This design was run with a modified .lib file in place of the original IHP SG13G2 PDK's. Gate delays, capacitances and power were changed (see the excerpt below), so these are not the results of the original IHP SG13G2. The PDK's .lef, .gds and wire RC files are unchanged.

--- src/rtl/instruction_prefetch_buffer.sv ---
// ---------------------------------------------------------------------------
// instruction_prefetch_buffer
//
// Decouples the IF stage from instruction memory. A small bus FSM keeps at
// most one read outstanding, and returned words are queued with their PC in
// a DEPTH-entry FIFO. A branch redirect (pc_src) flushes the FIFO, restarts
// fetching at the target, and marks any in-flight response for discard.
//
// Parameters
//   DEPTH     FIFO entries, power of two, 2..16.
//   RESET_PC  First fetch address after reset.
//
// Ports
//   clk          in   rising-edge clock
//   reset        in   asynchronous, active-high reset
//   imem_req     out  request valid (held until imem_gnt)
//   imem_addr    out  word-aligned request address
//   imem_gnt     in   request accepted this cycle
//   imem_rvalid  in   read data valid
//   imem_rdata   in   instruction word
//   pc_src       in   redirect / flush
//   pc_branch    in   redirect target (low two bits ignored)
//   fetch_ready  in   IF stage consumes the head entry
//   fetch_valid  out  head entry valid
//   fetch_inst   out  head instruction, NOP (addi x0,x0,0) when not valid
//   fetch_pc     out  head PC, zero when not valid
//
// Build option
//   PREFETCH_BYPASS_EN  When defined, a response arriving into an empty FIFO
//                       is presented on the fetch outputs in the same cycle,
//                       and is not queued if the IF stage takes it at once.
//                       Undefined (default): fetch outputs come only from
//                       registered FIFO state, one cycle after rvalid.
// ---------------------------------------------------------------------------
`timescale 1ns/1ps

module instruction_prefetch_buffer #(
  parameter int unsigned DEPTH    = 4,
  parameter logic [31:0] RESET_PC = 32'h0000_0000
) (
  input  logic        clk,
  input  logic        reset,
  output logic        imem_req,
  output logic [31:0] imem_addr,
  input  logic        imem_gnt,
  input  logic        imem_rvalid,
  input  logic [31:0] imem_rdata,
  input  logic        pc_src,
  input  logic [31:0] pc_branch,
  input  logic        fetch_ready,
  output logic        fetch_valid,
  output logic [31:0] fetch_inst,
  output logic [31:0] fetch_pc
);

  localparam int unsigned     AW        = $clog2(DEPTH);
  localparam logic [AW:0]     DEPTH_CNT = (AW + 1)'(DEPTH);
  localparam logic [AW:0]     CNT_ONE   = (AW + 1)'(1);
  localparam logic [AW:0]     CNT_ZERO  = (AW + 1)'(0);
  localparam logic [AW-1:0]   PTR_ONE   = AW'(1);
  localparam logic [AW-1:0]   PTR_ZERO  = AW'(0);
  localparam logic [31:0]     NOP_INST  = 32'h0000_0013;

  localparam logic [1:0] ST_IDLE = 2'd0;
  localparam logic [1:0] ST_REQ  = 2'd1;
  localparam logic [1:0] ST_WAIT = 2'd2;

  if ((DEPTH < 2) || (DEPTH > 16) || ((DEPTH & (DEPTH - 1)) != 0)) begin : g_bad_depth
    $error("instruction_prefetch_buffer: DEPTH must be a power of two in 2..16");
  end

  // Bus FSM state
  logic [1:0]  state_q,      state_d;
  logic [31:0] fetch_addr_q, fetch_addr_d;   // next address to request
  logic [31:0] req_addr_q,   req_addr_d;     // address of the outstanding request
  logic        drop_q,       drop_d;         // outstanding response is stale

  // FIFO state
  logic [31:0] pc_mem_q   [DEPTH];
  logic [31:0] pc_mem_d   [DEPTH];
  logic [31:0] inst_mem_q [DEPTH];
  logic [31:0] inst_mem_d [DEPTH];
  logic [AW-1:0] wr_ptr_q, wr_ptr_d;
  logic [AW-1:0] rd_ptr_q, rd_ptr_d;
  logic [AW:0]   count_q,  count_d;

  logic [31:0] seq_addr_s;
  logic        seq_drop_s;
  logic        rsp_accept_s;
  logic        push_s;
  logic        pop_s;
  logic        fifo_valid_s;
  logic        unused_branch_lsbs;

  assign unused_branch_lsbs = ^pc_branch[1:0];
  assign fifo_valid_s       = (count_q != CNT_ZERO);
  assign pop_s              = fifo_valid_s & fetch_ready & ~pc_src;

  // Bus FSM next state; redirect overrides the sequential address and drop flag
  always_comb begin
    state_d      = state_q;
    req_addr_d   = req_addr_q;
    seq_addr_s   = fetch_addr_q;
    seq_drop_s   = drop_q;
    rsp_accept_s = 1'b0;
    case (state_q)
      ST_IDLE: begin
        // No outstanding request here, so count alone bounds the reservation.
        if (!pc_src && (count_q < DEPTH_CNT)) begin
          state_d    = ST_REQ;
          req_addr_d = fetch_addr_q;
        end else begin
          state_d    = ST_IDLE;
        end
      end
      ST_REQ: begin
        if (imem_gnt) begin
          state_d = ST_WAIT;
          // A doomed request must not advance the (already redirected) stream.
          if (!drop_q && !pc_src) begin
            seq_addr_s = req_addr_q + 32'd4;
          end else begin
            seq_addr_s = fetch_addr_q;
          end
        end else begin
          state_d = ST_REQ;
        end
      end
      ST_WAIT: begin
        if (imem_rvalid) begin
          state_d      = ST_IDLE;
          seq_drop_s   = 1'b0;
          rsp_accept_s = !drop_q && !pc_src;
        end else begin
          state_d      = ST_WAIT;
        end
      end
      default: begin
        state_d    = ST_IDLE;
        seq_drop_s = 1'b0;
      end
    endcase

    if (pc_src) begin
      fetch_addr_d = {pc_branch[31:2], 2'b00};
      // Only a response still to come needs discarding; one arriving now is
      // already ignored through rsp_accept_s.
      drop_d       = (state_q == ST_REQ) || ((state_q == ST_WAIT) && !imem_rvalid);
    end else begin
      fetch_addr_d = seq_addr_s;
      drop_d       = seq_drop_s;
    end
  end

`ifdef PREFETCH_BYPASS_EN
  logic bypass_hit_s;
  logic bypass_take_s;

  assign bypass_hit_s  = rsp_accept_s & (count_q == CNT_ZERO);
  assign bypass_take_s = bypass_hit_s & fetch_ready;
  assign push_s        = rsp_accept_s & ~bypass_take_s;

  // Head outputs: FIFO head, else a response forwarded straight from the bus
  always_comb begin
    if (fifo_valid_s) begin
      fetch_valid = 1'b1;
      fetch_inst  = inst_mem_q[rd_ptr_q];
      fetch_pc    = pc_mem_q[rd_ptr_q];
    end else if (bypass_hit_s) begin
      fetch_valid = 1'b1;
      fetch_inst  = imem_rdata;
      fetch_pc    = req_addr_q;
    end else begin
      fetch_valid = 1'b0;
      fetch_inst  = NOP_INST;
      fetch_pc    = 32'd0;
    end
  end
`else
  assign push_s = rsp_accept_s;

  // Head outputs from registered FIFO state only
  always_comb begin
    if (fifo_valid_s) begin
      fetch_valid = 1'b1;
      fetch_inst  = inst_mem_q[rd_ptr_q];
      fetch_pc    = pc_mem_q[rd_ptr_q];
    end else begin
      fetch_valid = 1'b0;
      fetch_inst  = NOP_INST;
      fetch_pc    = 32'd0;
    end
  end
`endif

  // FIFO storage next state: write the accepted response at the tail
  always_comb begin
    pc_mem_d   = pc_mem_q;
    inst_mem_d = inst_mem_q;
    if (push_s) begin
      pc_mem_d[wr_ptr_q]   = req_addr_q;
      inst_mem_d[wr_ptr_q] = imem_rdata;
    end else begin
      pc_mem_d   = pc_mem_q;
      inst_mem_d = inst_mem_q;
    end
  end

  // FIFO pointers and occupancy; a redirect empties the queue outright
  always_comb begin
    wr_ptr_d = wr_ptr_q;
    rd_ptr_d = rd_ptr_q;
    count_d  = count_q;
    if (pc_src) begin
      wr_ptr_d = PTR_ZERO;
      rd_ptr_d = PTR_ZERO;
      count_d  = CNT_ZERO;
    end else begin
      if (push_s) begin
        wr_ptr_d = wr_ptr_q + PTR_ONE;
      end else begin
        wr_ptr_d = wr_ptr_q;
      end
      if (pop_s) begin
        rd_ptr_d = rd_ptr_q + PTR_ONE;
      end else begin
        rd_ptr_d = rd_ptr_q;
      end
      case ({push_s, pop_s})
        2'b10:   count_d = count_q + CNT_ONE;
        2'b01:   count_d = count_q - CNT_ONE;
        default: count_d = count_q;
      endcase
    end
  end

  // Bus-side outputs come straight from flops
  assign imem_req  = (state_q == ST_REQ);
  assign imem_addr = (state_q == ST_IDLE) ? fetch_addr_q : req_addr_q;

  // State registers
  always_ff @(posedge clk or posedge reset) begin
    if (reset) begin
      state_q      <= ST_IDLE;
      fetch_addr_q <= RESET_PC;
      req_addr_q   <= RESET_PC;
      drop_q       <= 1'b0;
      wr_ptr_q     <= PTR_ZERO;
      rd_ptr_q     <= PTR_ZERO;
      count_q      <= CNT_ZERO;
      pc_mem_q     <= '{default: 32'd0};
      inst_mem_q   <= '{default: 32'd0};
    end else begin
      state_q      <= state_d;
      fetch_addr_q <= fetch_addr_d;
      req_addr_q   <= req_addr_d;
      drop_q       <= drop_d;
      wr_ptr_q     <= wr_ptr_d;
      rd_ptr_q     <= rd_ptr_d;
      count_q      <= count_d;
      pc_mem_q     <= pc_mem_d;
      inst_mem_q   <= inst_mem_d;
    end
  end

endmodule

--- config.mk ---
export PLATFORM = ihp-sg13g2
export DESIGN_NAME = instruction_prefetch_buffer
export DESIGN_NICKNAME = d
export VERILOG_FILES = /design/src/rtl/instruction_prefetch_buffer.sv
export SDC_FILE = /design/constraint.sdc
export NUM_CORES = 1
export LEC_CHECK = 0
export BUFFER_PORTS_ARGS = -buffer_cell sg13g2_buf_1
export CORE_AREA = 20 20 276 228
export CTS_CLUSTER_DIAMETER = 200
export DETAILED_ROUTE_END_ITERATION = 16
export DIE_AREA = 0 0 296 248
export GPL_ROUTABILITY_DRIVEN = 0
export GPL_TIMING_DRIVEN = 0
export LIB_FILES = /design/modified/sg13g2_stdcell_typ_1p20V_25C.lib
export MAX_ROUTING_LAYER = Metal4
export PLACE_DENSITY = 0.77
export SLEW_MARGIN = 30
export SYNTH_ARGS = -nofsm -noshare
export SYNTH_HDL_FRONTEND = slang
export SYNTH_SLANG_ARGS = --single-unit
--- constraint.sdc ---
create_clock -name clk -period 5.2 [get_ports clk]
set_clock_uncertainty 0.15 [all_clocks]
set_input_delay 0.52 -clock clk [delete_from_list [all_inputs] [get_ports clk]]
set_output_delay 0.52 -clock clk [all_outputs]
set_load 0.03 [all_outputs]
--- ihp-sg13g2_excerpts/config.mk ---
# Some lines of ihp-sg13g2/config.mk
# A value set with ?= is a default, which the design's own settings replace.
export DONT_USE_CELLS += \
sg13g2_lgcp_1 \
sg13g2_sighold \
sg13g2_slgcp_1 \
sg13g2_dfrbp_2
export IO_PLACER_V ?= Metal2
export IO_PLACER_H ?= Metal3
export MIN_ROUTING_LAYER    ?= Metal2
export MAX_ROUTING_LAYER    ?= Metal5
--- ihp-sg13g2_excerpts/tech.lef ---
# Some lines of ihp-sg13g2/lef/sg13g2_tech.lef
LAYER Metal2
  TYPE ROUTING ;
  DIRECTION VERTICAL ;
  PITCH 0.48 ;
  WIDTH 0.20 ;
END Metal2
LAYER Metal3
  TYPE ROUTING ;
  DIRECTION HORIZONTAL ;
  PITCH 0.42 ;
  WIDTH 0.20 ;
END Metal3
LAYER Metal4
  TYPE ROUTING ;
  DIRECTION VERTICAL ;
  PITCH 0.48 ;
  WIDTH 0.20 ;
END Metal4
LAYER Metal5
  TYPE ROUTING ;
  DIRECTION HORIZONTAL ;
  PITCH 0.42 ;
  WIDTH 0.20 ;
END Metal5
# Some lines of ihp-sg13g2/lef/sg13g2_stdcell.lef
SITE CoreSite
  CLASS CORE ;
  SIZE 0.48 BY 3.78 ;
END CoreSite
--- ihp-sg13g2_excerpts/setRC.tcl ---
# Some lines of ihp-sg13g2/setRC.tcl
# Resistance in kohm and capacitance in pF, per um of wire. Final timing uses extracted values instead.
set_layer_rc -layer Metal2 -resistance 2.53519E-03 -capacitance 1.69121E-04
set_layer_rc -layer Metal3 -resistance 1.54329E-03 -capacitance 1.82832E-04
set_layer_rc -layer Metal4 -resistance 6.31424E-04 -capacitance 1.66454E-04
set_layer_rc -layer Metal5 -resistance 6.84051E-04 -capacitance 8.57431E-05
set_wire_rc -signal -resistance 2.07259E-03 -capacitance 1.73072E-04
set_wire_rc -clock -resistance 2.48603E-03 -capacitance 1.44812E-04
--- ihp-sg13g2_excerpts/modified/cells.lib ---
/* modified .lib: these are not the original PDK's values */
/* An excerpt, not the whole library; the values are the modified ones that the flow read. Cells:
   for some kinds of gate, the type with the most instances after synthesis (run 1). It also covers
   part of the worst setup path after synthesis (run 1). Delay tables are given for some arcs of
   that path, cut to the rows and columns near its slews and loads. Where several tables fit an
   arc's edges, the slowest sets its delay; tables that set no delay on this path are left out. The
   other tables are samples, cut to their first index points. Everything else is left out. */
/* /design/modified/sg13g2_stdcell_typ_1p20V_25C.lib (modified) */
library (sg13g2_stdcell_typ_1p20V_25C) {
  delay_model : table_lookup;
  capacitive_load_unit (1,pf);
  leakage_power_unit : "1pW";
  time_unit : "1ns";
  voltage_unit : "1V";
  nom_voltage : 1.2;
  power_lut_template (POWER_7x7ds1) {
    variable_1 : input_transition_time;
    variable_2 : total_output_net_capacitance;
  }
  lu_table_template (TIMING_DELAY_7x7ds1) {
    variable_1 : input_net_transition;
    variable_2 : total_output_net_capacitance;
  }
  power_lut_template (passive_POWER_7x1ds1) {
    variable_1 : input_transition_time;
  }
  cell (sg13g2_a22oi_1) {
    area : 10.8486;
    cell_leakage_power : 63.8779;
    pin (Y) {
      direction : "output";
      function : "!((A1*A2)+(B1*B2))";
      timing () {
        related_pin : "A1";
        timing_sense : negative_unate;
        timing_type : combinational;
        cell_rise (TIMING_DELAY_7x7ds1) {
          index_1 ("0.0186, 0.0966");
          index_2 ("0.001, 0.0234");
          values ( \
            "0.0508308, 0.174417", \
            "0.0771063, 0.205725" \
          );
        }
      }
    }
    pin (A1) {
      direction : "input";
      capacitance : 0.00322775;
    }
    pin (A2) {
      direction : "input";
      capacitance : 0.00321952;
    }
    pin (B1) {
      direction : "input";
      capacitance : 0.00315938;
    }
    pin (B2) {
      direction : "input";
      capacitance : 0.00313601;
    }
  }
  cell (sg13g2_and2_1) {
    area : 9.072;
    cell_leakage_power : 57.7962;
    pin (X) {
      direction : "output";
      function : "(A*B)";
      internal_power () {
        related_pin : "B";
        rise_power (POWER_7x7ds1) {
          index_1 ("0.0186, 0.0966, 0.174");
          index_2 ("0.001, 0.0234");
          values ( \
            "0.00707219, 0.00743644", \
            "0.00684907, 0.00717514", \
            "0.00680842, 0.00708023" \
          );
        }
      }
    }
    pin (A) {
      direction : "input";
      capacitance : 0.00216118;
    }
    pin (B) {
      direction : "input";
      capacitance : 0.0021557;
    }
  }
  cell (sg13g2_and4_1) {
    area : 14.5152;
    pin (X) {
      direction : "output";
      function : "(A*B*C*D)";
      timing () {
        related_pin : "D";
        timing_sense : positive_unate;
        timing_type : combinational;
        cell_rise (TIMING_DELAY_7x7ds1) {
          index_1 ("0.0186, 0.0966");
          index_2 ("0.001, 0.0234, 0.039");
          values ( \
            "0.148049, 0.235866, 0.284125", \
            "0.177676, 0.265899, 0.314023" \
          );
        }
      }
    }
    pin (A) {
      direction : "input";
      capacitance : 0.0020143;
    }
    pin (B) {
      direction : "input";
      capacitance : 0.00212142;
    }
    pin (C) {
      direction : "input";
      capacitance : 0.00211751;
    }
    pin (D) {
      direction : "input";
      capacitance : 0.00212428;
    }
  }
  cell (sg13g2_buf_1) {
    area : 7.2576;
    cell_leakage_power : 57.3648;
    pin (X) {
      direction : "output";
      function : "A";
    }
    pin (A) {
      direction : "input";
      capacitance : 0.00212759;
    }
  }
  cell (sg13g2_buf_2) {
    area : 9.072;
    pin (X) {
      direction : "output";
      function : "A";
      timing () {
        related_pin : "A";
        timing_sense : positive_unate;
        timing_type : combinational;
        cell_rise (TIMING_DELAY_7x7ds1) {
          index_1 ("0.0186, 0.0966");
          index_2 ("0.001, 0.0468, 0.078");
          values ( \
            "0.0347623, 0.0782452, 0.10538", \
            "0.0579752, 0.102128, 0.129233" \
          );
        }
      }
    }
    pin (A) {
      direction : "input";
      capacitance : 0.0024621;
    }
  }
  cell (sg13g2_dfrbpq_1) {
    area : 48.9888;
    cell_leakage_power : 214.417;
    pin (Q) {
      direction : "output";
      function : "IQ";
      timing () {
        related_pin : "CLK";
        timing_sense : non_unate;
        timing_type : rising_edge;
        cell_rise (TIMING_DELAY_7x7ds1) {
          index_1 ("0.0186, 0.0966, 0.174");
          index_2 ("0.001, 0.0234, 0.039");
          values ( \
            "0.154749, 0.21934, 0.262223", \
            "0.191944, 0.257105, 0.300103", \
            "0.217356, 0.282398, 0.325384" \
          );
        }
      }
    }
    pin (CLK) {
      direction : "input";
      capacitance : 0.00315744;
      internal_power () {
        rise_power (passive_POWER_7x1ds1) {
          index_1 ("0.0186, 0.0966");
          values ( \
            "0.00684902, 0.00660951" \
          );
        }
      }
    }
    pin (D) {
      direction : "input";
      capacitance : 0.00161837;
    }
    pin (RESET_B) {
      direction : "input";
      capacitance : 0.00579879;
    }
    ff (IQ,IQN) {
      clear : "RESET_B'";
      clocked_on : "CLK";
      next_state : "D";
    }
  }
  cell (sg13g2_inv_1) {
    area : 5.4432;
    cell_leakage_power : 30.8716;
    pin (Y) {
      direction : "output";
      function : "!(A)";
      timing () {
        related_pin : "A";
        timing_sense : negative_unate;
        timing_type : combinational;
        cell_rise (TIMING_DELAY_7x7ds1) {
          index_1 ("0.0186, 0.0966");
          index_2 ("0.001, 0.0234");
          values ( \
            "0.0125445, 0.0517871", \
            "0.0242984, 0.0777012" \
          );
        }
      }
    }
    pin (A) {
      direction : "input";
      capacitance : 0.00332624;
    }
  }
  cell (sg13g2_mux2_1) {
    area : 18.144;
    cell_leakage_power : 216.778;
    pin (X) {
      direction : "output";
      function : "(!S*A0)+(S*A1)";
      timing () {
        related_pin : "S";
        timing_sense : negative_unate;
        timing_type : combinational;
        when : "(A0 * !A1)";
        cell_fall (TIMING_DELAY_7x7ds1) {
          index_1 ("0.0186, 0.0966");
          index_2 ("0.001, 0.0234");
          values ( \
            "0.0803921, 0.118717", \
            "0.0997554, 0.138038" \
          );
        }
      }
      internal_power () {
        related_pin : "S";
        rise_power (POWER_7x7ds1) {
          index_1 ("0.0186, 0.0966, 0.174");
          index_2 ("0.001, 0.0234");
          values ( \
            "0.00680758, 0.00709303", \
            "0.00673907, 0.00701005", \
            "0.00671567, 0.00693355" \
          );
        }
      }
    }
    pin (A0) {
      direction : "input";
      capacitance : 0.00269713;
    }
    pin (A1) {
      direction : "input";
      capacitance : 0.00279807;
    }
    pin (S) {
      direction : "input";
      capacitance : 0.0048988;
    }
  }
  cell (sg13g2_nand2_1) {
    area : 7.2576;
    cell_leakage_power : 34.1232;
    pin (Y) {
      direction : "output";
      function : "!(A*B)";
      timing () {
        related_pin : "A";
        timing_sense : negative_unate;
        timing_type : combinational;
        cell_rise (TIMING_DELAY_7x7ds1) {
          index_1 ("0.0186, 0.0966, 0.174");
          index_2 ("0.001, 0.0234");
          values ( \
            "0.0199918, 0.0764371", \
            "0.0384609, 0.113971", \
            "0.0476778, 0.143711" \
          );
        }
      }
    }
    pin (A) {
      direction : "input";
      capacitance : 0.00256848;
    }
    pin (B) {
      direction : "input";
      capacitance : 0.00265053;
    }
  }
  cell (sg13g2_nor2b_1) {
    area : 9.072;
    cell_leakage_power : 67.7342;
    pin (Y) {
      direction : "output";
      function : "!(A+!B_N)";
      timing () {
        related_pin : "B_N";
        timing_sense : positive_unate;
        timing_type : combinational;
        cell_rise (TIMING_DELAY_7x7ds1) {
          index_1 ("0.0186, 0.0966");
          index_2 ("0.001, 0.0234, 0.039");
          values ( \
            "0.0452911, 0.128015, 0.184586", \
            "0.0664203, 0.149301, 0.206045" \
          );
        }
      }
    }
    pin (A) {
      direction : "input";
      capacitance : 0.00344971;
    }
    pin (B_N) {
      direction : "input";
      capacitance : 0.0026738;
    }
  }
  cell (sg13g2_o21ai_1) {
    area : 9.072;
    cell_leakage_power : 110.177;
    pin (Y) {
      direction : "output";
      function : "!((A1+A2)*B1)";
      timing () {
        related_pin : "A1";
        timing_sense : negative_unate;
        timing_type : combinational;
        cell_rise (TIMING_DELAY_7x7ds1) {
          index_1 ("0.0186, 0.0966");
          index_2 ("0.001, 0.0234, 0.039");
          values ( \
            "0.0401049, 0.134176, 0.19859", \
            "0.057209, 0.153619, 0.218203" \
          );
        }
      }
    }
    pin (A1) {
      direction : "input";
      capacitance : 0.00293325;
    }
    pin (A2) {
      direction : "input";
      capacitance : 0.00290632;
    }
    pin (B1) {
      direction : "input";
      capacitance : 0.00279238;
    }
  }
  cell (sg13g2_or2_1) {
    area : 9.072;
    cell_leakage_power : 47.1069;
    pin (X) {
      direction : "output";
      function : "(A+B)";
      timing () {
        related_pin : "A";
        timing_sense : positive_unate;
        timing_type : combinational;
        cell_rise (TIMING_DELAY_7x7ds1) {
          index_1 ("0.0186, 0.0966");
          index_2 ("0.001, 0.0234, 0.039");
          values ( \
            "0.052421, 0.113777, 0.15417", \
            "0.0869833, 0.148826, 0.189268" \
          );
        }
      }
    }
    pin (A) {
      direction : "input";
      capacitance : 0.00239469;
    }
    pin (B) {
      direction : "input";
      capacitance : 0.00222821;
    }
  }
  cell (sg13g2_xor2_1) {
    area : 14.5152;
    cell_leakage_power : 85.0158;
    pin (X) {
      direction : "output";
      function : "(A^B)";
      timing () {
        related_pin : "A";
        timing_sense : non_unate;
        timing_type : combinational;
        cell_rise (TIMING_DELAY_7x7ds1) {
          index_1 ("0.0186, 0.0966, 0.174");
          index_2 ("0.001, 0.0234, 0.039");
          values ( \
            "0.0346485, 0.112494, 0.165809", \
            "0.0515304, 0.132023, 0.185512", \
            "0.0618615, 0.148462, 0.202399" \
          );
        }
      }
    }
    pin (A) {
      direction : "input";
      capacitance : 0.00626234;
    }
    pin (B) {
      direction : "input";
      capacitance : 0.00559781;
    }
  }
}
Results with the modified .lib:
-- The excerpt's cells in the synthesized netlist (run 1)
- instances and area (cell ; count ; total area (sq um)):
    dfrbpq_1 ; 330 ; 16166.3
    mux2_1 ; 319 ; 5787.9
    buf_1 ; 67 ; 486.3
    and2_1 ; 66 ; 598.8
    o21ai_1 ; 47 ; 426.4
    nand2_1 ; 37 ; 268.5
    buf_2 ; 32 ; 290.3
    nor2b_1 ; 23 ; 208.7
    a22oi_1 ; 19 ; 206.1
    xor2_1 ; 16 ; 232.2
    inv_1 ; 13 ; 70.8
    and4_1 ; 5 ; 72.6
    or2_1 ; 5 ; 45.4
    other types (19) ; 176 ; 3743.1
    all cells ; 1155 ; 28603.3

-- Worst setup path after synthesis (run 1), arc by arc
Ideal clock, no wire load.
- path type: input to register
- input arrival: 0.5200 ns
- arcs (cell ; arc ; edge in and out ; input slew (ns) ; fanout ; load (pF) ; cell delay (ns) ; arrival at the output (ns)):
    buf_4 ; A -> X ; fall -> fall ; 0.0000 ; 8 ; 0.0218 ; 0.0421 ; 0.5621
    nor2_1 ; A -> Y ; fall -> rise ; 0.0192 ; 2 ; 0.0052 ; 0.0421 ; 0.6042
    and4_1 ; D -> X ; rise -> rise ; 0.0417 ; 1 ; 0.0025 ; 0.1627 ; 0.7669
    buf_2 ; A -> X ; rise -> rise ; 0.0394 ; 4 ; 0.0098 ; 0.0493 ; 0.8162
    nor2b_1 ; B_N -> Y ; rise -> rise ; 0.0204 ; 3 ; 0.0083 ; 0.0726 ; 0.8888
    nor2b_1 ; B_N -> Y ; rise -> rise ; 0.0565 ; 1 ; 0.0036 ; 0.0653 ; 0.9541
    buf_4 ; A -> X ; rise -> rise ; 0.0332 ; 10 ; 0.0507 ; 0.0740 ; 1.0281
    buf_4 ; A -> X ; rise -> rise ; 0.0413 ; 10 ; 0.0494 ; 0.0761 ; 1.1042
    mux2_1 ; S -> X ; rise -> fall ; 0.0407 ; 1 ; 0.0016 ; 0.0870 ; 1.1912
- data arrival time: 1.1912 ns
- required time: 4.9339 ns
- setup slack: 3.7427 ns

Results with the modified .lib:
==> results by stage, run 1 <==
Run status:
- The run finished with clean final reports.

Clock tree:
- TritonCTS built the clock tree.
- The largest buffer count on any clock path is 3.
- The insertion delay of the later-clocked pin in the worst-skew pair is 180 ps.
- In this run the clock root is driven by a sg13g2_buf_8.
- Post-CTS timing repair inserted 0 buffers for setup.
- Counting every sink on the clock net gives 330.
- The CTS clock-pin slew for the worst setup and hold paths is 20 ps.
- The H-tree generated during clock tree synthesis spans 3 levels.
- Once the clock tree was built, the resizer swapped 0 gates to a different size.
- The number of buffers inserted by hold repair at cts is 0.
- The CTS buffer count is 51.

STA:
- The final count of pins violating max slew was 0.
- The worst hold-check slack is 111 ps.
- The achievable clock frequency is 0.486 GHz.
- The headroom to the max-slew limit is 0.841.
- The number of endpoints failing setup at the final stage is 0.
- The max-fanout violation count is 0.
- For the pin with the worst max-slew slack, the measured transition is 400 ps.
- Setup repair after global routing left no endpoint under its margin.
- For the finished layout, the period the worst path requires is 2060 ps.
- Dividing the final minimum period by the clock period gives 0.396.
- The hold violation total from the final report is 0.

Job:
- The tool flagged a number of max-cap violations equal to 0.

Route:
- The final wirelength is 60.5 mm.
- The first detailed-routing pass took 4 iterations.
- The remaining number of nets flagged by the antenna check after routing is 0.
- After the first detailed-routing iteration, the DRC count stood at 506.
- After detailed routing, the number of remaining DRC violations is 0.
- The final routed wire length divided by cell count is 39.5 um.
- The routed layout has 10,500 vias.
- The number of vias per cell after detailed routing is 6.88.

Global routing:
- In the global route stage, Metal3 resource usage came out at 0.183.
- The wire length of the first global-routing pass is 90.2 mm.
- The via count of the first global-routing pass is 11,500.
- The Metal2 demand-to-capacity share in global routing is 0.249.
- In the global route stage, Metal4 resource usage came out at 0.000471.
- The number of antenna violations at the first check in global routing is 0.
- Entering global routing, the biggest net connects 9 pins.
- Across every metal layer, demand over resource in global routing totals 0.148.
- The global routing stage identified its most utilized layer as Metal2.
- The total overflow reported by the global router is 0.

Finish:
- Once layout is complete, the cells apart from fillers number 1,530.
- The total inserted antenna cells is 0.
- The library cell used most frequently in the layout, excluding fill and tap cells, is sg13g2_buf_1.
- Relative to the synthesized area, the layout overhead comes to 16.6%.
- The top cell types in the final layout, fill and taps aside, are sg13g2_buf_1, sg13g2_dfrbpq_1, sg13g2_mux2_1.
- The fraction of final layout cells sized beyond drive strength 1 is 0.0719.
- Measured on the finished design, the core utilization comes to 0.638.
- The net total in the final layout is 1,595.

Critical path:
- Data on the critical path arrives at its endpoint at 1390 ps.
- The critical path starts at rd_ptr_q[0].
- The critical path runs through a total of 8 cells.
- Of all nets on the critical path, the largest fanout is 8.
- The end of the worst register-to-register path is pc_mem_q[113].
- The slack of the worst reg-to-reg path is 3630 ps.
- For the worst flop-to-flop path, the logic depth is 10.
- Walking the worst path, the cells encountered are buf_1 > buf_1 > buf_1 > buf_2 > buf_1 > mux4_1 > and2_1 > buf_1.
- Grouping stages by cell kind, the critical path spends the most delay in buffers and inverters.
- The data required time of the worst path is 4530 ps.
- The type of the setup path with the least slack is reg -> out.
- STA classifies the critical path endpoint as an output pin.
- The cell with the most instances on the worst path is sg13g2_buf_1.
- STA classifies the critical path startpoint as a flop.
- The termination of the worst setup path is fetch_pc[30].
- The startpoint identified for the worst register-to-register timing path is state_q[1].
- Together, buffers and inverters on the worst path number 6.
- The delay of the slowest cell on the worst path is 230 ps.
- The critical-path cell with the highest stage delay is sg13g2_buf_1.

Yosys:
- When the netlist entered floorplanning its net count stood at 1,225.
- The area fraction in compound gates after synthesis was 0.0290.
- A synthesized cell averages 24.8 um^2.
- The synthesized area is 28,600 um^2.
- The flip-flop and latch count after synthesis is 330.
- The number of distinct library cells after synthesis is 32.
- Of the post-synthesis cell area, the part taken by muxes is 0.288.
- The xor/xnor share of the synthesized area is 0.0142.
- By area, the combinational part of the netlist is dominated by multiplexers.
- Synthesis produced 1,155 cells.
- Of the total synthesized cell area, the portion taken by AND, OR, NAND and NOR gates is 0.0635.
- For this run, the number of Yosys warnings is 1.
- The sequential area share after synthesis is 0.565.

Floorplanning:
- For this floorplan the total number of well-tap instances is 0.
- The die area is 73,400 um^2.
- The initial standard-cell utilization of the core is 0.548.
- The floorplan has 54 rows.
- The count of pins on the block boundary is 168.
- After floorplanning, the core was sized to cover 52,200 um^2.
- From left edge to right edge, the die measures 296 um.
- The height of the die is 248 um.

Power:
- For this design the ratio of total power to cell area is 176 nW/um^2.
- The cell internal power dissipation is 4.01 mW.
- The share of total power dissipated in the clock network is 0.290.
- For this design the total switching power over the nets is 1.85 mW.
- The leakage power total is 843 nW.
- The share of total power consumed by net switching is 0.315.
- The sequential fraction of design power is 0.451.
- The part of the total power dissipated in combinational logic is 0.258.
- Overall power consumption after layout is estimated at 5.85 mW.
- The highest ir drop seen on vdd is 3850 uV.

Place:
- During placement, the flow inserted port buffers numbering 163.
- The final HPWL from detailed placement is 46.4 mm.
- Once placement completed, the tool counted placed cells totaling 1,472.

Min path:
- The path category of the worst min-delay check is reg -> reg.
-- final cells by class --
| class | instances | area (um^2) |
|---|---|---|
| inverters | 13 | 70.8 |
| plain buffers | 115 | 1090 |
| multi-input cells | 697 | 11300 |
| clock buffers | 58 | 2430 |
| flip-flops and latches | 330 | 16200 |
| repair buffers | 317 | 2300 |
| fillers | 2356 | 18900 |
-- per-layer routing --
layer | part of all wire | wire, um
Metal2 | 0.50 | 30000
Metal3 | 0.48 | 29200
Metal4 | 0.021 | 1290
Metal5 | 0 | 0
-- how the worst min path moves through the flow --
stage	startpoint	endpoint	slack (ps)	depth (start not counted)
finish	pc_mem_q[45]	pc_mem_q[45]	110	1
global route	pc_mem_q[115]	pc_mem_q[115]	120	1
CTS	fetch_addr_q[9]	req_addr_q[9]	110	2
detailed placement	pc_mem_q[107]	pc_mem_q[107]	110	1
global placement	fetch_addr_q[18]	req_addr_q[18]	110	2
floorplan	fetch_addr_q[10]	req_addr_q[10]	90	2
-- synth_stat cells, drive strengths merged --
cell	number	area, um^2
dfrbpq	330	16200
or2	5	45.4
o21ai	47	426
buf	115	1090
nor3	6	68.9
and3	2	25.4
nand2b	1	9.07
nand3b	2	25.4
xor2	16	232
mux4	64	2440
and4	5	72.6
mux2	319	5790
a221oi	1	14.5
a21oi	13	118
nor4	6	76.2
and2	66	599
xnor2	12	174
nor2	22	160
inv	13	70.8
nor2b	23	209
nand4	11	120
a22oi	19	206
nand2	38	279
a21o	5	63.5
nand3	14	127
-- flip-flops by register name, summed over array words and instances (netlist names) --
name,flops
pc_mem_q,128
fetch_addr_q,32
count_q,3
rd_ptr_q,2
state_q,2
drop_q,1
inst_mem_q,128
wr_ptr_q,2
req_addr_q,32
-- cell families after synthesis --
kind of cell / after synthesis
xor+xnor: 28
compound gates: 85
buf+inv: 128
mux: 383
simple gates: 201
flops: 330
-- metrics by stage --
stage / TNS [ps] / setup WS [ps] / area (um^2)
after floorplan: 0 / 452 / 28600
after global placement: -259490 / -904 / 29800
after detailed placement: 0 / 3280 / 30900
after CTS: 0 / 3100 / 33300
after global routing: 0 / 3010 / 33300
final: 0 / 3140 / 33300
-- worst register-to-register path, stage delays in order, from the launching register on --
cell             delay, ps
sg13g2_dfrbpq_1        160
sg13g2_buf_1           100
sg13g2_and4_1          190
sg13g2_buf_2            60
sg13g2_nor2b_1          90
sg13g2_nor2b_1          70
sg13g2_buf_4            60
sg13g2_buf_1           180
sg13g2_buf_4           110
sg13g2_buf_1           160
sg13g2_mux2_1          120
-- power by group through the flow --
| stage | combinational (mW) | sequential [mW] | clock [mW] |
|---|---|---|---|
| floorplan | 1.05 | 2.63 | 0 |
| global placement | 1.40 | 2.67 | 0 |
| detailed placement | 1.50 | 2.65 | 0 |
| CTS | 1.51 | 2.64 | 1.70 |
| global route | 1.63 | 2.67 | 1.79 |
| finish | 1.51 | 2.64 | 1.70 |
(Power assumes the default switching activity.)
==> run 2, diff against run 1 <==
==> constraint.sdc (replaced) <==
create_clock -name clk -period 2 [get_ports clk]
set_clock_uncertainty 0.15 [all_clocks]
set_input_delay 0.2 -clock clk [delete_from_list [all_inputs] [get_ports clk]]
set_output_delay 0.2 -clock clk [all_outputs]
set_load 0.03 [all_outputs]
Results with the modified .lib:
==> run 2 against run 1 <==
Critical path depth unchanged. Sequential share of layout area fell by 0.90 points. Design area up 1.9%. First-iteration DRC count grew 3.8%. Hold slack worse by 88 ps. Highest routed layer unchanged. Wire length about the same. Setup slack got worse by 2900 ps. Non-clock buffer count up 39. Register-to-register slack got worse by 3200 ps. Combinational power rose to 2.6 times the previous value.
==> results by stage, run 2 (synthesis results as in run 1) <==
Clock tree:
- TritonCTS built the clock tree.
- The total clock sinks is 330 (unchanged).
- The insertion delay of the later-clocked pin in the worst-skew pair came to 180 ps (about the same).
- The H-tree depth reported by CTS is 3 (unchanged).
- The CTS clock-pin slew for the worst setup and hold paths is 20 ps (about the same).
- The CTS buffer count is 51 (unchanged).
- The post-cts sizing count is 0 (unchanged).
- The largest buffer count on any clock path was 3 (unchanged).
- The root buffer cell is sg13g2_buf_8.

Route:
- The remaining number of nets flagged by the antenna check after routing came to 0 (unchanged).
- The final wirelength is 60.5 mm (about the same).
- The number of iterations in the first detailed-routing pass is 4 (unchanged).
- The number of violations reported at the end of detailed-routing iteration 0 is 525 (+3.8%).
- The via count of the routed design is 10,700 (+1.2%).
- The remaining routing DRC violations is 0 (unchanged).
- The number of vias per cell after detailed routing is 6.79 (-1.4%).
- The final routed wire length divided by cell count is 38.6 um (-2.4%).

STA:
- The max-fanout violation count is 0 (unchanged).
- The final cycle utilization of the critical path is 0.862.
- The number of endpoints failing setup at the final stage is 0 (unchanged).
- The headroom to the max-slew limit is 0.843 (+0.00242).
- The total negative setup slack is 0 ps (unchanged).
- The worst hold-check slack is 23.2 ps (-87.6 ps).
- The post-route worst setup slack is 277 ps (-2860 ps).
- The routed design could run at a clock period as short as 1720 ps.
- The hold violation total from the final report is 0 (unchanged).
- Based on the critical path, the design can be clocked at up to 0.580 GHz.
- The final count of pins violating max slew was 0 (unchanged).
- The transition time at the pin with the least slew margin came to 393 ps (-6.06 ps).
- Setup repair after global routing left no endpoint under its margin.

Finish:
- The number of fill cells is 2,323 (-1.4%).
- The final design instance area without fill is 34,000 um^2 (+1.9%).
- The net total in the final layout came to 1,634 (+2.4%).
- The library cells used most frequently in the layout, excluding fill and tap cells, are sg13g2_buf_1, sg13g2_dfrbpq_1, sg13g2_mux2_1.
- The library cell used most frequently in the layout, excluding fill and tap cells, is sg13g2_buf_1.
- In the final layout, the registers with the most flip-flops are inst_mem_q: 128 flops, pc_mem_q: 128 flops.
- The count of non-filler cells in the finished layout came to 1,569 (+2.5%).
- The layout overhead on the synthesized area is 18.8%.
- The fraction of final layout cells sized beyond drive strength 1 is 0.0707 (-0.00115).
- The share of the core filled with cells is 0.651 (+0.0121).
- The total inserted antenna cells was 0 (unchanged).

Global routing:
- The wire length of the first global-routing pass is 91.4 mm (+1.3%).
- The number of antenna violations at the first check in global routing is 0 (unchanged).
- The maximum number of pins on one net before global-route repair is 9 (unchanged).
- The total overflow reported by the global router is 0 (unchanged).
- The via count of the first global-routing pass is 11,900 (+3.0%).
- The overall routing resource usage was 0.149 (+0.00166).

Floorplanning:
- The horizontal extent of the die is 296 um (unchanged).
- The height of the die is 248 um (unchanged).
- The initial standard-cell utilization of the core is 0.548 (unchanged).
- The inserted tap cell count is 0 (unchanged).
- The die area is 73,400 um^2 (unchanged).
- The count of pins on the block boundary was 168 (unchanged).
- The number of rows in the core area is 54 (unchanged).
- The area of the core region is 52,200 um^2 (unchanged).

Place:
- The total placed instance area is 30,900 um^2 (about the same).
- The total of buffers placed on input and output ports is 163 (unchanged).
- The number of placed cells counting well taps came to 1,473 (+0.068%).
- The worst setup timing slack at the placement stage is 372 ps (-2910 ps).
- The final HPWL from detailed placement was 46.4 mm (about the same).

Job:
- The count of max-cap constraint violations is 0 (unchanged).

Critical path:
- STA classifies the critical path endpoint as an output pin.
- The data required time of the worst path is 1650 ps (-2880 ps).
- By startpoint and endpoint, the worst setup path is classified as reg -> out.
- The critical-path maximum fanout is 8 (unchanged).
- The sort of element at the start of the critical path is a flop.
- The data arrival time of the critical path is 1370 ps (-20 ps).

Run status:
- The run finished with clean final reports.

Min path:
- The path category of the worst min-delay check is in -> reg.

Power:
- The highest ir drop seen on vdd is 6490 uV (+69%).
- The total power is 15.2 mW (+160%).
- The leakage power total is 825 nW (-2.2%).
- The cell area power density is 448 nW/um^2 (+160%).
[run 2: power by group]
| part | switching [mW] | total, mW | internal (mW) |
|---|---|---|---|
| clock | 2.02 | 4.40 | 2.38 |
| combinational | 2.41 | 3.96 | 1.55 |
| sequential | 0.356 | 6.88 | 6.52 |
| total | 4.79 | 15.2 | 10.4 |
[run 2: worst paths after layout]
check | start | endpoint | slack, ps | cells past startpoint
worst min register to register | inst_mem_q[57] | inst_mem_q[57] | 110 | 1
worst max register to register | state_q[1] | pc_mem_q[114] | 430 | 10
worst max-delay path | rd_ptr_q[0] | fetch_pc[24] | 280 | 8
worst min-delay path | imem_rdata[5] | inst_mem_q[69] | 20 | 2
min in group asynchronous | reset | inst_mem_q[98] | 320 | 5
max in group asynchronous | reset | pc_mem_q[109] | 1070 | 6
[run 2: cell type report]
| class | instances | area [um^2] | area share |
|---|---|---|---|
| sequential | 330 | 16200 | 0.476 |
| multi-input combinational | 697 | 11300 | 0.332 |
| timing repair buffer | 356 | 2930 | 0.0862 |
| clock buffer | 58 | 2430 | 0.0717 |
| buffer | 115 | 1090 | 0.0320 |
| inverter | 13 | 76.2 | 0.00224 |
[run 2: timing repair]
action	4_1_cts	5_1_grt
setup buffers	0	0
endpoints found under the hold margin	69	0
hold buffers	38	0
[run 2: worst max-delay path, cell delays in order (launching register included)]
cell             delay, ps
sg13g2_dfrbpq_1        160
sg13g2_buf_1            60
sg13g2_buf_1            90
sg13g2_buf_1           170
sg13g2_buf_2           100
sg13g2_buf_1           240
sg13g2_mux4_1          180
sg13g2_and2_1          100
sg13g2_buf_1            90
[run 2: metal layers]
| layer | part of all wire | wire length [um] | track usage |
|---|---|---|---|
| Metal5 | 0 | 0 | - |
| Metal4 | 0.022 | 1320 | 0.00230 |
| Metal3 | 0.49 | 29500 | 0.190 |
| Metal2 | 0.49 | 29700 | 0.244 |
==> run 3, diff against run 2 <==
--- a/config.mk
+++ b/config.mk
@@ -5,6 +5,7 @@
 export SDC_FILE = /design/constraint.sdc
 export NUM_CORES = 1
 export LEC_CHECK = 0
+export ABC_AREA = 1
 export BUFFER_PORTS_ARGS = -buffer_cell sg13g2_buf_1
 export CORE_AREA = 20 20 276 228
 export CTS_CLUSTER_DIAMETER = 200
Results with the modified .lib:
==> run 3 against run 2 <==
The flow now finishes with violations (setup timing). Total power is 19% higher. Sequential power is 7.8% higher. Critical path depth is 29 higher. Sequential cell count stayed put. Register-to-register slack worse by 660 ps. Utilization is 0.82 points higher. Clock power hardly changed. Combinational power is 59% higher. Die area stayed put. Critical path type is now reg -> reg. Largest power group unchanged.
==> results by stage, run 3 <==
Run status:
- The run finished, with violations left.
- The checks that failed: setup timing.

Floorplanning:
- The area of the core region is 52,200 um^2 (unchanged).
- The inserted tap cell count is 0 (unchanged).
- The number of rows in the core area came to 54 (unchanged).
- The horizontal extent of the die came to 296 um (unchanged).
- The count of pins on the block boundary is 168 (unchanged).
- The height of the die is 248 um (unchanged).
- The die area is 73,400 um^2 (unchanged).
- The initial standard-cell utilization of the core is 0.546 (-0.00149).

Route:
- The number of violations reported at the end of detailed-routing iteration 0 was 1,130 (+120%).
- The number of vias per cell after detailed routing was 6.74 (-0.73%).
- The top metal layer carrying routed signals is Metal4.
- The remaining routing DRC violations is 0 (unchanged).
- The final wirelength is 76.3 mm (+26%).
- The wire length on Metal4 is 5.11 mm (+290%).
- The post-route Metal2 wirelength came to 36.1 mm (+22%).
- The via count of the routed design is 15,300 (+44%).
- The final routed wire length divided by cell count is 33.6 um (-13%).
- The remaining number of nets flagged by the antenna check after routing is 0 (unchanged).
- The number of iterations in the first detailed-routing pass is 5 (+1).
- The wire length on Metal3 is 35.0 mm (+19%).

Min path:
- The min-delay analysis places its worst path in the category in -> reg.
- The worst hold path begins at imem_rdata[28].

Clock tree:
- The CTS clock-pin slew for the worst setup and hold paths is 20 ps (about the same).
- The largest buffer count on any clock path is 3 (unchanged).
- The insertion delay of the later-clocked pin in the worst-skew pair came to 180 ps (about the same).
- The total clock sinks is 330 (unchanged).
- The CTS buffer count is 51 (unchanged).
- The root buffer cell is sg13g2_buf_8.
- The H-tree depth reported by CTS was 3 (unchanged).
- The TritonCTS clock tree is done.

STA:
- The transition time at the pin with the least slew margin is 213 ps (-181 ps).
- The final period demand of the worst path is 2230 ps (+508 ps).
- The achievable clock frequency is 0.448 GHz (-23%).
- The hold violation total from the final report came to 0 (unchanged).
- The post-route worst setup slack is -231 ps (-508 ps).
- The final count of pins violating max slew is 0 (unchanged).
- Setup repair after global routing could not meet its margin everywhere.
- The final cycle utilization of the critical path is 1.12 (+0.254).
- The headroom to the max-slew limit is 0.915 (+0.0720).
- The max-fanout violation count is 0 (unchanged).
- The number of endpoints failing setup at the final stage is 7 (+7).
- The total negative setup slack is -594 ps (-594 ps).

Power:
- The sequential fraction of design power is 0.409 (-0.042).
- The highest ir drop seen on vdd is 7190 uV (+11%).
- The share of total power consumed by net switching is 0.412 (+0.0972).
- The part of the total power dissipated in combinational logic is 0.347 (+0.087).
- The cell internal power dissipation came to 10.7 mW (+2.2%).
- The total power is 18.1 mW (+19%).
- The leakage power total is 764 nW (-7.3%).
- The cell area power density is 527 nW/um^2 (+18%).
- The clock network fraction of design power is 0.244 (-0.045).
- The switching power summed over all nets is 7.47 mW (+56%).

Critical path:
- The number of buffers and inverters on the critical path is 31 (+25).
- The cell with the most instances on the worst path is sg13g2_buf_1.
- The number of cells on the worst reg-to-reg path came to 37 (+27).
- The delay of the slowest cell on the worst path is 200 ps (-40 ps).
- Following the worst setup path forward leads to its endpoint at fetch_addr_q[10].
- The worst setup path is of the reg -> reg kind.
- The slack of the worst reg-to-reg path was -230 ps (-660 ps).
- The critical-path maximum fanout is 4 (-4).
- The data arrival time of the critical path is 2140 ps (+770 ps).
- The endpoint class of the critical path is a flop.
- The data required time of the worst path is 1910 ps (+260 ps).
- The total number of cells along the worst setup path is 37 (+29).
- The end of the worst register-to-register path is fetch_addr_q[10].
- Among all stages on the critical path, the largest delay is contributed by sg13g2_dfrbpq_2.
- The worst setup path is launched from a flop.
- The cell type group with the largest total delay on the critical path is buffers and inverters.
- The worst setup path startpoint is req_addr_q[3].
- In this run the critical register-to-register path is launched from req_addr_q[3].

Finish:
- The share of the core filled with cells is 0.659 (+0.00816).
- The largest registers in the layout are inst_mem_q: 128 flops, pc_mem_q: 128 flops.
- The number of fill cells is 2,481 (+6.8%).
- The net total in the final layout is 2,334 (+43%).
- The count of non-filler cells in the finished layout is 2,269 (+45%).
- The area growth from synthesis to layout is 20.6%.
- The fraction of final layout cells sized beyond drive strength 1 is 0.0375 (-0.0333).
- In the layout the commonest cells are sg13g2_buf_1, sg13g2_a21oi_1, sg13g2_dfrbpq_1.
- The total inserted antenna cells is 0 (unchanged).
- The leading cell type in the layout, fill and taps excluded is sg13g2_buf_1.

Yosys:
- The flip-flop and latch count after synthesis is 330 (unchanged).
- Sorting the synthesized cells by how often they occur yields sg13g2_a21oi_1, sg13g2_dfrbpq_1, sg13g2_nor2_1.
- By instance count, the leading cell after synthesis is sg13g2_a21oi_1.
- The synthesized area is 28,500 um^2 (-0.27%).
- The fraction of post-synthesis cell area in the top cell type by area is 0.567 (+0.00154).
- The commonest register cell after synthesis is sg13g2_dfrbpq_1.
- The synthesis warning total is 1 (unchanged).
- The synthesized instance count is 1,780 (+54%).
- The number of nets produced by synthesis is 1,850 (+51%).
- sg13g2_dfrbpq_1 takes more of the synthesized area than any other cell.
- The number of distinct library cells after synthesis is 22 (-31%).
- By area the synthesized netlist is led by sg13g2_dfrbpq_1, sg13g2_a21oi_1, sg13g2_nor2_1.
- The sequential area share after synthesis is 0.567 (+0.00154).
- The average cell area after synthesis was 16.0 um^2 (-35%).

Global routing:
- The total overflow reported by the global router is 0 (unchanged).
- The wire length of the first global-routing pass is 114 mm (+24%).
- The via count of the first global-routing pass was 15,200 (+28%).
- The number of antenna violations at the first check in global routing was 0 (unchanged).
- The maximum number of pins on one net before global-route repair is 9 (unchanged).
- The overall routing resource usage is 0.183 (+0.0336).

Place:
- The total of buffers placed on input and output ports is 164 (+0.61%).
- The worst setup timing slack at the placement stage was -353 ps (-725 ps).
- The final HPWL from detailed placement is 57.5 mm (+24%).
- The number of placed cells counting well taps came to 2,124 (+44%).

Job:
- The count of max-cap constraint violations is 0 (unchanged).
run 3: cell count changes in the layout (fill, tap and decap cells not counted), sizes merged, moves of 16 or more:
cell,change
nand2,+104
mux4,-64
mux2,-251
o21ai,+177
nor2,+279
a21oi,+325
xor2,-16
nor2b,-16
inv,+154
and2,-65
buf,+99
run 3: metrics by stage:
step           hold WS (ps)  area (um^2)
6_report               13.7        34400
3_3_place_gp           93.8        29700
2_1_floorplan          87.3        28500
5_1_grt                2.84        34400
4_1_cts               0.789        34000
3_5_place_dp           95.7        31000
run 3: what timing repair did:
action,CTS,global route
setup buffers,10,47
pin swaps,5,10
hold buffers,30,1
setup endpoints to repair,9,6
endpoints found under the hold margin,30,1
resized for setup,3,3
run 3: final cells by class:
type                            instances  area (um^2)  share of cell area
Sequential cell                       330        16200               0.470
Multi-Input combinational cell       1151        10500               0.304
Clock buffer                           58         2430              0.0708
Buffer                                132          973              0.0283
Timing Repair Buffer                  431         3420              0.0995
Inverter                              167          927              0.0270
run 3: worst register-to-register path, delay by kind of cell (launching register included):
family          cells  stage delay, ps
compound gates      2             120
flops               1             200
simple gates        4             330
buf+inv            31            1330
run 3: power groups by stage:
stage / Clock, mW / Combinational, mW / Sequential [mW]
after floorplan: 0 / 4.00 / 7.23
after global placement: 0 / 5.80 / 7.36
after detailed placement: 0 / 6.15 / 7.41
after CTS: 4.38 / 6.26 / 7.39
after global routing: 4.60 / 6.89 / 7.51
final: 4.42 / 6.30 / 7.42
run 3: how the worst min path moves through the flow:
stage / end / cells after the start
floorplan: inst_mem_q[0] / 2
finish: inst_mem_q[28] / 3
global placement: pc_mem_q[29] / 2
global route: inst_mem_q[1] / 3
CTS: inst_mem_q[26] / 3
detailed placement: pc_mem_q[0] / 2
run 3: routing by layer:
metal / up-vias / global-route usage
Metal5: - / -
Metal4: 0 / 0.00918
Metal3: 754 / 0.215
Metal2: 7386 / 0.316
Metal1: 7150 / -
run 3: kinds of logic after synthesis:
group / after synthesis / synth area share
AO/OA/AOI/OAI: 587 / 0.190
AND/OR/NAND/NOR: 484 / 0.128
flip-flops: 330 / 0.567
buffers and inverters: 299 / 0.0663
multiplexers: 68 / 0.0433
XOR/XNOR: 12 / 0.00611
